==> src/rtl/rgb2gray_pipe.sv <==
// rgb2gray_pipe: three-stage RGB to grayscale converter with a valid/ready stall handshake.
//   S1 captures the pixel, S2 forms the weighted products, and S3 sums, rounds,
//   saturates and scales the result to the output width.
//   Each pixel selects its own weighting: equal average or BT.601 luma.
//   The sideband travels with its pixel through every stage.
// Optional build macro RGB2GRAY_THRESH_EN adds the in_thr input and the out_bin
// output (1 when gray >= the threshold of that same pixel).
module rgb2gray_pipe #(
    parameter int CH_W  = 4,
    parameter int OUT_W = 4,
    parameter int FRAC  = 10,
    parameter int SB_W  = 3
) (
    input  logic              pclk,
    input  logic              rst_n,
    input  logic              in_valid,
    output logic              in_ready,
    input  logic [3*CH_W-1:0] in_rgb,
    input  logic              in_mode,
    input  logic [SB_W-1:0]   in_sb,
`ifdef RGB2GRAY_THRESH_EN
    input  logic [OUT_W-1:0]  in_thr,
    output logic [0:0]        out_bin,
`endif
    output logic              out_valid,
    input  logic              out_ready,
    output logic [OUT_W-1:0]  out_gray,
    output logic [SB_W-1:0]   out_sb
);

    localparam int P_W = CH_W + FRAC;
    localparam int S_W = P_W + 2;
    localparam int Y_W = CH_W + 2;

    // Q0.FRAC weights; the luma weights are rounded to nearest.
    localparam logic [FRAC-1:0] W_EQ = FRAC'((1 << FRAC) / 3);
    localparam logic [FRAC-1:0] W_LR = FRAC'((299 * (1 << FRAC) + 500) / 1000);
    localparam logic [FRAC-1:0] W_LG = FRAC'((587 * (1 << FRAC) + 500) / 1000);
    localparam logic [FRAC-1:0] W_LB = FRAC'((114 * (1 << FRAC) + 500) / 1000);
    localparam logic [S_W-1:0]  HALF  = S_W'(1 << (FRAC - 1));
    localparam logic [Y_W-1:0]  Y_MAX = Y_W'((1 << CH_W) - 1);

    // One advance enable for the whole pipe; bubbles shift like data.
    logic adv;
    assign adv      = out_ready | ~out_valid;
    assign in_ready = adv;

    logic              s1_valid;
    logic [CH_W-1:0]   s1_r, s1_g, s1_b;
    logic              s1_mode;
    logic [SB_W-1:0]   s1_sb;

    logic              s2_valid;
    logic [P_W-1:0]    s2_pr, s2_pg, s2_pb;
    logic [SB_W-1:0]   s2_sb;

`ifdef RGB2GRAY_THRESH_EN
    logic [OUT_W-1:0]  s1_thr, s2_thr;
`endif

    logic [FRAC-1:0]   wr, wg, wb;
    logic [P_W-1:0]    pr, pg, pb;
    logic [S_W-1:0]    sum;
    logic [Y_W-1:0]    y_wide;
    logic [CH_W-1:0]   y_sat;
    logic [OUT_W-1:0]  gray_d;

    assign wr = s1_mode ? W_LR : W_EQ;
    assign wg = s1_mode ? W_LG : W_EQ;
    assign wb = s1_mode ? W_LB : W_EQ;

    // Zero-extend both operands so each product is formed at full width.
    assign pr = {{FRAC{1'b0}}, s1_r} * {{CH_W{1'b0}}, wr};
    assign pg = {{FRAC{1'b0}}, s1_g} * {{CH_W{1'b0}}, wg};
    assign pb = {{FRAC{1'b0}}, s1_b} * {{CH_W{1'b0}}, wb};

    assign sum    = S_W'(s2_pr) + S_W'(s2_pg) + S_W'(s2_pb) + HALF;
    assign y_wide = sum[S_W-1:FRAC];
    assign y_sat  = (y_wide > Y_MAX) ? {CH_W{1'b1}} : y_wide[CH_W-1:0];

    // Scale to OUT_W: left-justify y and repeat its MSBs into the low bits.
    // A narrower output simply keeps the MSBs.
    always_comb begin
        gray_d = '0;
        for (int i = 0; i < OUT_W; i++)
            gray_d[OUT_W-1-i] = y_sat[CH_W-1-(i % CH_W)];
    end

    // S1: capture the pixel, its mode and its sideband.
    always_ff @(posedge pclk or negedge rst_n) begin
        if (!rst_n) begin
            s1_valid <= 1'b0;
            s1_r     <= '0;
            s1_g     <= '0;
            s1_b     <= '0;
            s1_mode  <= 1'b0;
            s1_sb    <= '0;
`ifdef RGB2GRAY_THRESH_EN
            s1_thr   <= '0;
`endif
        end else if (adv) begin
            s1_valid <= in_valid;
            s1_r     <= in_rgb[3*CH_W-1:2*CH_W];
            s1_g     <= in_rgb[2*CH_W-1:CH_W];
            s1_b     <= in_rgb[CH_W-1:0];
            s1_mode  <= in_mode;
            s1_sb    <= in_sb;
`ifdef RGB2GRAY_THRESH_EN
            s1_thr   <= in_thr;
`endif
        end
    end

    // S2: register the three weighted products.
    always_ff @(posedge pclk or negedge rst_n) begin
        if (!rst_n) begin
            s2_valid <= 1'b0;
            s2_pr    <= '0;
            s2_pg    <= '0;
            s2_pb    <= '0;
            s2_sb    <= '0;
`ifdef RGB2GRAY_THRESH_EN
            s2_thr   <= '0;
`endif
        end else if (adv) begin
            s2_valid <= s1_valid;
            s2_pr    <= pr;
            s2_pg    <= pg;
            s2_pb    <= pb;
            s2_sb    <= s1_sb;
`ifdef RGB2GRAY_THRESH_EN
            s2_thr   <= s1_thr;
`endif
        end
    end

    // S3: register the rounded, saturated and scaled gray value as the output.
    always_ff @(posedge pclk or negedge rst_n) begin
        if (!rst_n) begin
            out_valid <= 1'b0;
            out_gray  <= '0;
            out_sb    <= '0;
`ifdef RGB2GRAY_THRESH_EN
            out_bin   <= 1'b0;
`endif
        end else if (adv) begin
            out_valid <= s2_valid;
            out_gray  <= gray_d;
            out_sb    <= s2_sb;
`ifdef RGB2GRAY_THRESH_EN
            out_bin   <= (gray_d >= s2_thr);
`endif
        end
    end

endmodule

==> config.mk <==
export PLATFORM = ihp-sg13g2
export DESIGN_NAME = rgb2gray_pipe
export DESIGN_NICKNAME = d
export VERILOG_FILES = /design/src/rtl/rgb2gray_pipe.sv
export SDC_FILE = /design/constraint.sdc
export NUM_CORES = 1
export LEC_CHECK = 0
export BUFFER_PORTS_ARGS = -buffer_cell sg13g2_buf_4
export CORE_MARGIN = 25
export CORE_UTILIZATION = 50
export CTS_CLUSTER_DIAMETER = 200
export DETAILED_ROUTE_END_ITERATION = 8
export MAX_ROUTING_LAYER = Metal4
export PLACE_DENSITY = 0.71
export SKIP_CTS_REPAIR_TIMING = 1
export SYNTH_ARGS = -nofsm -noshare
export SYNTH_HDL_FRONTEND = slang
export SYNTH_SLANG_ARGS = --single-unit
export TNS_END_PERCENT = 30
==> constraint.sdc <==
create_clock -name pclk -period 1.5 [get_ports pclk]
set_clock_uncertainty 0.2 [all_clocks]
set_input_delay 0.075 -clock pclk [delete_from_list [all_inputs] [get_ports pclk]]
set_output_delay 0.075 -clock pclk [all_outputs]
set_load 0.005 [all_outputs]
==> reports/qor.csv, run 1 <==
metric,value,unit
antenna_cells,0,
max-slew-margin-rel,90.3,%
n_tap_cell,0,
wl_metal3,7.62,mm
grt.total_usage,10.5,%
critPathBufInv,1,
grt_pass1_vias,4892,
worstPathArrival,1800,ps
failed_checks,"fanout limit, setup timing",
cp-start-kind,flip-flop,
gp_congestion,0.577,
period_share,120,%
crit_chain,xnor2_1 -> xnor2_1 -> xnor2_1 -> buf_2 -> a221oi_1 -> nor4_2 -> o21ai_1 -> o21ai_1 -> xnor2_1 -> a22oi_1,
dieArea,33100,um2
multi_input_area,4840,um2
syn_avg_cell_area,14.0,um2
cts-htree-levels,4,
hold_viol,0,
cts_buffers,17,
finalMaxSlewViolations,0,
status,"finished, violations left",
dieWidth,182,um
grt_setup_unrepaired,true,
cts_root_buf,buf_4,
metal4_length,991,um
overflow,0,
leakage,442,nW
ir_worst_vdd,14.0,mV
ios,29,
first_pass_iters,4,
power_density,940,nW/um2
worst_setup_path_end_kind,flip-flop,
cts_tree,built,
cts_buffer_depth,2,
syn_nets,642,
first_iter_violations,437,
rows,34,
cts.sinks,69,
layout_setup_ws,-295,ps
start_util,51.5,%
crit_family,XOR/XNOR gates,
max_stage_delay,200,ps
die_h,182,um
drv_cap,0,
crit_slowest_cell,nor4_2,
insertion_delay,330,ps
path_clk_slew,40,ps
hp-class,in2reg,
fill_cells,876,
wl_metal2,9.67,mm
synth_seq_cells,69,
syn_inst,622,
clock.fmax,557,MHz
antenna_found_initial,0,
drv_fanout,1,
drive_gt1_share,9.67,%
critPathMaxFanout,6,
drc_errors,0,
ys.warnings.count,1,
final_common_cell,buf_1,
worstSetupPathType,reg2reg,
tightest_slew,243,ps
preCtsSetupSlack,-295,ps
nNetsFinal,838,
required,1500,ps
fin_crit,1790,ps
routedWlPerCell,22.1,um
holdWs,81.5,ps
drtAntennaViolNets,0,
yosysUniqueCellTypes,31,
grt_first_pass_wirelength,30.1,mm
routed_wl,18.3,mm
grt_max_degree,17,
core_region_area,16900,um2
setup_violations,4,
crit_top_cell,xnor2_1,
yosysSeqAreaShare,38.8,%
seq_area,3380,um2
viasPerCell,6.14,
port_buffers,28,
power,10.3,mW
area_growth,25.4,%
dp_hpwl,14.3,mm
layout_common_cells,"buf_1 (156), o21ai_1 (98), nand2_1 (71)",
synth_ff_type,dfrbpq_1,
syn_area,8710,um2
vias,5078,
final timing paths:
| check | start | end | depth (start not counted) | slack [ps] |
|---|---|---|---|---|
| hold reg to reg | s2_valid | out_valid | 1 | 90 |
| hold / removal | in_rgb[4] | s1_g[0] | 4 | 80 |
| setup reg to reg | s2_pg[9] | out_gray[2] | 10 | -290 |
| min in group asynchronous | rst_n | s1_g[1] | 2 | 130 |
| setup / recovery | s2_pg[9] | out_gray[2] | 10 | -290 |
| max in group asynchronous | rst_n | out_sb[0] | 4 | 540 |
power breakdown:
| group | total [mW] | switching (mW) | internal, mW |
|---|---|---|---|
| clock network | 1.36 | 0.540 | 0.824 |
| logic | 5.14 | 2.64 | 2.50 |
| registers | 3.76 | 0.352 | 3.41 |
| total | 10.3 | 3.53 | 6.73 |
registers in the layout (all words and copies together) (netlist names):
| signal | cells |
|---|---|
| out_gray | 4 |
| out_sb | 3 |
| out_valid | 1 |
| s1_b | 4 |
| s1_g | 4 |
| s1_mode | 1 |
| s1_r | 4 |
| s1_sb | 3 |
| s1_valid | 1 |
| s2_pb | 13 |
| s2_pg | 14 |
| s2_pr | 13 |
| s2_sb | 3 |
| s2_valid | 1 |
metrics by stage:
stage / cell area [um2] / TNS, ps / instances / utilization, %
CTS: 10500 / -1180 / 802 / 62.2
detailed placement: 10100 / -1130 / 774 / 59.5
floorplan: 8710 / -356 / 622 / -
global placement: 10100 / -727 / 774 / 59.5
finish: 10900 / -1140 / 827 / 64.6
global route: 10900 / -1590 / 827 / 64.6
logic make-up (layout without fill, tap and decap cells):
kind of cell	after synthesis	after routing	synth area share, %
simple gates	211	211	20.0
buf+inv	75	280	5.92
flops	69	69	38.8
compound gates	198	198	22.6
mux	28	28	5.83
xor+xnor	41	41	6.83
synth_stat cells, types with 18 or more instances:
library cell / instances / area share, %
mux2_1: 28 / 5.8
nor2_1: 55 / 4.6
xnor2_1: 26 / 4.3
a21o_1: 18 / 2.6
o21ai_1: 98 / 10
buf_1: 47 / 3.9
inv_1: 25 / 1.6
a22oi_1: 22 / 2.7
nand2_1: 71 / 5.9
dfrbpq_1: 69 / 39
a21oi_1: 48 / 5.0
worst register-to-register path: stages (launching register included):
cell      delay, ps
dfrbpq_1        190
xnor2_1         140
xnor2_1         140
xnor2_1         110
buf_2           130
a221oi_1        100
nor4_2          200
o21ai_1         110
o21ai_1         160
xnor2_1         130
a22oi_1          60
routing by layer:
metal | GRT usage (%) | part of all wire [%] | vias to the layer above
Metal5 | - | 0 | -
Metal4 | 0.444 | 5.4 | 0
Metal3 | 11.2 | 42 | 177
Metal2 | 19.7 | 53 | 2297
Metal1 | - | - | 2604
area by class of cell:
class | instances | area share, %
repair buffers | 227 | 19.3
flip-flops and latches | 69 | 31.0
clock inverters | 11 | 0.548
multi-input cells | 478 | 44.3
inverters | 25 | 1.25
clock buffers | 17 | 3.59
Power figures use the tool's default switching activity.
==> run 2, diff against run 1 <==
- PLACE_DENSITY: 0.71 -> 0.8
==> run 2 against run 1 <==
The run still ends with fanout limit, setup timing unresolved. Sequential power about the same. Clock power is essentially flat. Combinational power rose by 4.7%. Design area up 0.15%. Worst setup slack worse by 62 ps. Worst hold slack worse by 1.4 ps.
==> reports/qor.csv, run 2 (synthesis results as in run 1) <==
metric,value,unit
worstPathArrival,1860,ps
cts-htree-levels,4,
routedWlPerCell,23.4,um
insertion_delay,330,ps
required,1500,ps
grt_setup_unrepaired,true,
port_buffers,28,
ir_worst_vdd,9.31,mV
final_common_cell,buf_1,
dpl_cell_area,10000,um2
ios,29,
grt.total_usage,10.7,%
clock.fmax,539,MHz
dp_hpwl,14.2,mm
overflow,0,
core_region_area,16900,um2
cts_buffer_depth,2,
finalMaxSlewViolations,0,
cts_buffers,17,
first_iter_violations,374,
hp-class,in2reg,
critPathBufInv,1,
max_stage_delay,210,ps
rows,34,
largest_reg_flops,14,
critPathMaxFanout,4,
dieWidth,182,um
cts_root_buf,buf_4,
tightest_slew,260,ps
grt_first_pass_wirelength,30.5,mm
utilization,64.7,%
power_density,964,nW/um2
worst_setup_path_end_kind,flip-flop,
setup_violations,4,
start_util,51.5,%
cts.sinks,69,
power,10.6,mW
dieArea,33100,um2
grt_max_degree,17,
crit_top_cell,o21ai_1,
status,"finished, violations left",
antenna_cells,0,
drive_gt1_share,10.2,%
drv_fanout,1,
first_pass_iters,5,
area_growth,25.6,%
worstSetupPathType,reg2reg,
hold_viol,0,
crit_slowest_cell,dfrbpq_2,
max-slew-margin-rel,89.6,%
post-place-cells,772,
final_area,10900,um2
period_share,124,%
cp-start-kind,flip-flop,
fin_crit,1860,ps
drv_cap,0,
viasPerCell,6.36,
n_tap_cell,0,
layout_setup_ws,-357,ps
leakage,448,nW
crit_family,compound AO/OA/AOI/OAI gates,
fin_cells,827,
die_h,182,um
vias,5261,
grt_pass1_vias,4922,
routed_wl,19.4,mm
failed_checks,"fanout limit, setup timing",
nNetsFinal,838,
path_clk_slew,40,ps
layout_common_cells,"buf_1 (158), o21ai_1 (98), nand2_1 (71)",
largest_registers,"s2_pg (14), s2_pb (13), s2_pr (13)",
gp_congestion,0.576,
regMostFlops,s2_pg,
drtAntennaViolNets,0,
setup_tns,-1350,ps
crit_chain,xor2_1 -> xnor2_1 -> buf_2 -> nor2_1 -> a21oi_2 -> o21ai_1 -> o21ai_1 -> o21ai_1 -> xnor2_1 -> a22oi_1,
cts_tree,built,
antenna_found_initial,0,
drc_errors,0,
[run 2: final timing paths]
check	start	end	slack, ps	cells after the start
worst max register to register	s2_pb[7]	out_gray[2]	-360	10
worst min register to register	s2_valid	out_valid	90	1
max in group asynchronous	rst_n	s2_pb[3]	530	4
worst min-delay path	in_mode	s1_mode	80	4
worst max-delay path	s2_pb[7]	out_gray[2]	-360	10
min in group asynchronous	rst_n	out_gray[1]	130	2
[run 2: power by group]
part	switching [mW]	total [mW]	internal (mW)
clock network	0.560	1.39	0.826
registers	0.367	3.78	3.42
logic	2.85	5.38	2.53
[run 2: tightest hold or removal path, cell delays in order]
cell and delay, ps:
dlygate4sd3_1 360, buf_4 70, nand2_1 30, o21ai_1 40
[run 2: routing by layer]
metal	wire length (um)	up-vias	GRT usage [%]
Metal1	-	2609	-
Metal2	10100	2380	20.8
Metal3	7740	272	11.0
Metal4	1530	0	0.175
Metal5	0	-	-
[run 2: layout make-up]
class / count / area, um2
multi-input combinational: 478 / 4850
clock inverter: 11 / 59.9
inverter: 25 / 138
clock buffer: 17 / 392
timing repair buffer: 227 / 2110
fill: 848 / 5960
sequential: 69 / 3390
[run 2: metrics by stage]
step	hold WS (ps)	setup slack (ps)
after global placement	35.7	-177
final	80.1	-357
after floorplan	-29.4	-135
after global routing	64.2	-477
after CTS	-317	-360
after detailed placement	41.4	-296
==> run 3, diff against run 2 <==
- CTS_BUF_LIST: not set -> sg13g2_buf_4
==> run 3 against run 2 <==
The run still ends with fanout limit, setup timing unresolved. Utilization is 1.3 points lower. Sequential share of layout area is 0.62 points higher. Global-route usage is 0.15 points lower. First-iteration DRC count is 7.8% lower. Combinational power is 3% lower. Via count is 2.6% lower. Non-clock buffer count is 3 lower. Critical path type unchanged.
==> reports/qor.csv, run 3 (synthesis results as in run 1) <==
metric,value,unit
max-slew-margin-rel,89.2,%
antenna_found_initial,0,
start_util,51.5,%
regMostFlops,s2_pg,
dp_hpwl,14.2,mm
drv_cap,0,
holdWs,95.4,ps
wl_metal3,7.55,mm
ir_worst_vdd,13.8,mV
hold_viol,0,
grt_pass1_vias,4919,
dieArea,33100,um2
r2r_start,s2_pg[8],
rows,34,
crit_slowest_cell,a221oi_1,
hp-class,reg2reg,
status,"finished, violations left",
r2r_slack,-350,ps
insertion_delay,290,ps
drv_fanout,1,
final_common_cell,buf_1,
hold_start,s2_valid,
vias,5124,
grt_max_degree,17,
cts_tree,built,
clock.fmax,540,MHz
ios,29,
cts_root_buf,buf_4,
setup_violations,4,
cts-htree-levels,4,
core_region_area,16900,um2
fill_cells,873,
power,9.87,mW
critPathMaxFanout,4,
worstSetupPathType,reg2reg,
period_share,124,%
layout_common_cells,"buf_1 (157), o21ai_1 (98), nand2_1 (71)",
routedWlPerCell,22.3,um
required,1460,ps
wl_metal2,9.69,mm
grt_first_pass_wirelength,30.1,mm
layout_setup_ws,-353,ps
finalMaxSlewViolations,0,
overflow,0,
cts_buffer_depth,2,
drc_errors,0,
first_pass_iters,4,
holdPathEnd,out_valid,
gp_congestion,0.576,
cts.sinks,69,
leakage,452,nW
r2r_end,out_gray[2],
viasPerCell,6.22,
nNetsFinal,835,
first_iter_violations,345,
max_stage_delay,220,ps
worstPathArrival,1810,ps
drtAntennaViolNets,0,
largest_registers,"s2_pg (14), s2_pb (13), s2_pr (13)",
grt_setup_unrepaired,true,
crit_chain,buf_1 -> xnor2_1 -> xnor2_1 -> nand2b_1 -> a21oi_1 -> o21ai_1 -> nor2_2 -> buf_1 -> nor2b_1 -> a221oi_1 -> a22oi_1,
antenna_cells,0,
tightest_slew,270,ps
cp-start-kind,flip-flop,
metal4_length,1.14,mm
largest_reg_flops,14,
area_growth,23.0,%
failed_checks,"fanout limit, setup timing",
cts_buffers,17,
worst_setup_path_end_kind,flip-flop,
n_tap_cell,0,
rr_worst_depth,11,
drive_gt1_share,9.47,%
routed_wl,18.4,mm
dieWidth,182,um
fin_crit,1850,ps
port_buffers,28,
startpoint,s2_pg[8],
power_density,922,nW/um2
holdPathStages,1,
path_clk_slew,50,ps
grt.total_usage,10.5,%
die_h,182,um
==> run 3: cell types whose count changed in the layout (fill, tap and decap cells not counted) <==
cell,change
buf_8,-18
buf_4,+14
buf_2,+2
dfrbpq_1,+2
dfrbpq_2,-2
a21oi_1,+1
a21oi_2,-1
buf_1,-1
nor3_1,+1
nor3_2,-1
==> run 3: stage by stage <==
step	area [um2]	worst slack, ps	setup TNS, ps	utilization, %	instances
global route	10700	-445	-1710	63.4	824
CTS	10300	-337	-1240	61.1	800
global placement	10000	-177	-654	59.3	772
floorplan	8710	-135	-356	-	622
finish	10700	-353	-1330	63.4	824
detailed placement	10000	-296	-1090	59.3	772
==> run 3: worst max-delay path, delay by kind of cell (launching register included) <==
| family | cells | cell delay, ps |
|---|---|---|
| AO/OA/AOI/OAI | 4 | 610 |
| AND/OR/NAND/NOR | 3 | 280 |
| XOR/XNOR | 2 | 270 |
| flip-flops | 1 | 200 |
| buffers and inverters | 2 | 160 |
==> run 3: power breakdown <==
group | internal (mW) | switching (mW)
Clock | 0.435 | 0.471
Combinational | 2.46 | 2.76
Sequential | 3.41 | 0.344
==> run 3: cell type report <==
type / instances / area (um2) / area share [%]
Clock buffer: 17 / 247 / 2.30
Multi-Input combinational cell: 478 / 4830 / 45.1
Clock inverter: 11 / 59.9 / 0.559
Sequential cell: 69 / 3390 / 31.6
Timing Repair Buffer: 224 / 2050 / 19.1
Inverter: 25 / 138 / 1.29
==> run 3: per-layer routing <==
metal / share of wire, % / vias to the layer above / global-route usage [%]
Metal4: 6.2 / 0 / 0.108
Metal1: - / 2598 / -
Metal5: 0 / - / -
Metal2: 53 / 2293 / 20.4
Metal3: 41 / 233 / 11.0
==> run 3: worst max-delay path by stage <==
stage | to | cells past startpoint
final | out_gray[2] | 11
after global routing | out_gray[2] | 11
after CTS | out_gray[2] | 10
after detailed placement | out_gray[2] | 10
after global placement | out_gray[2] | 9
after floorplan | out_gray[2] | 9
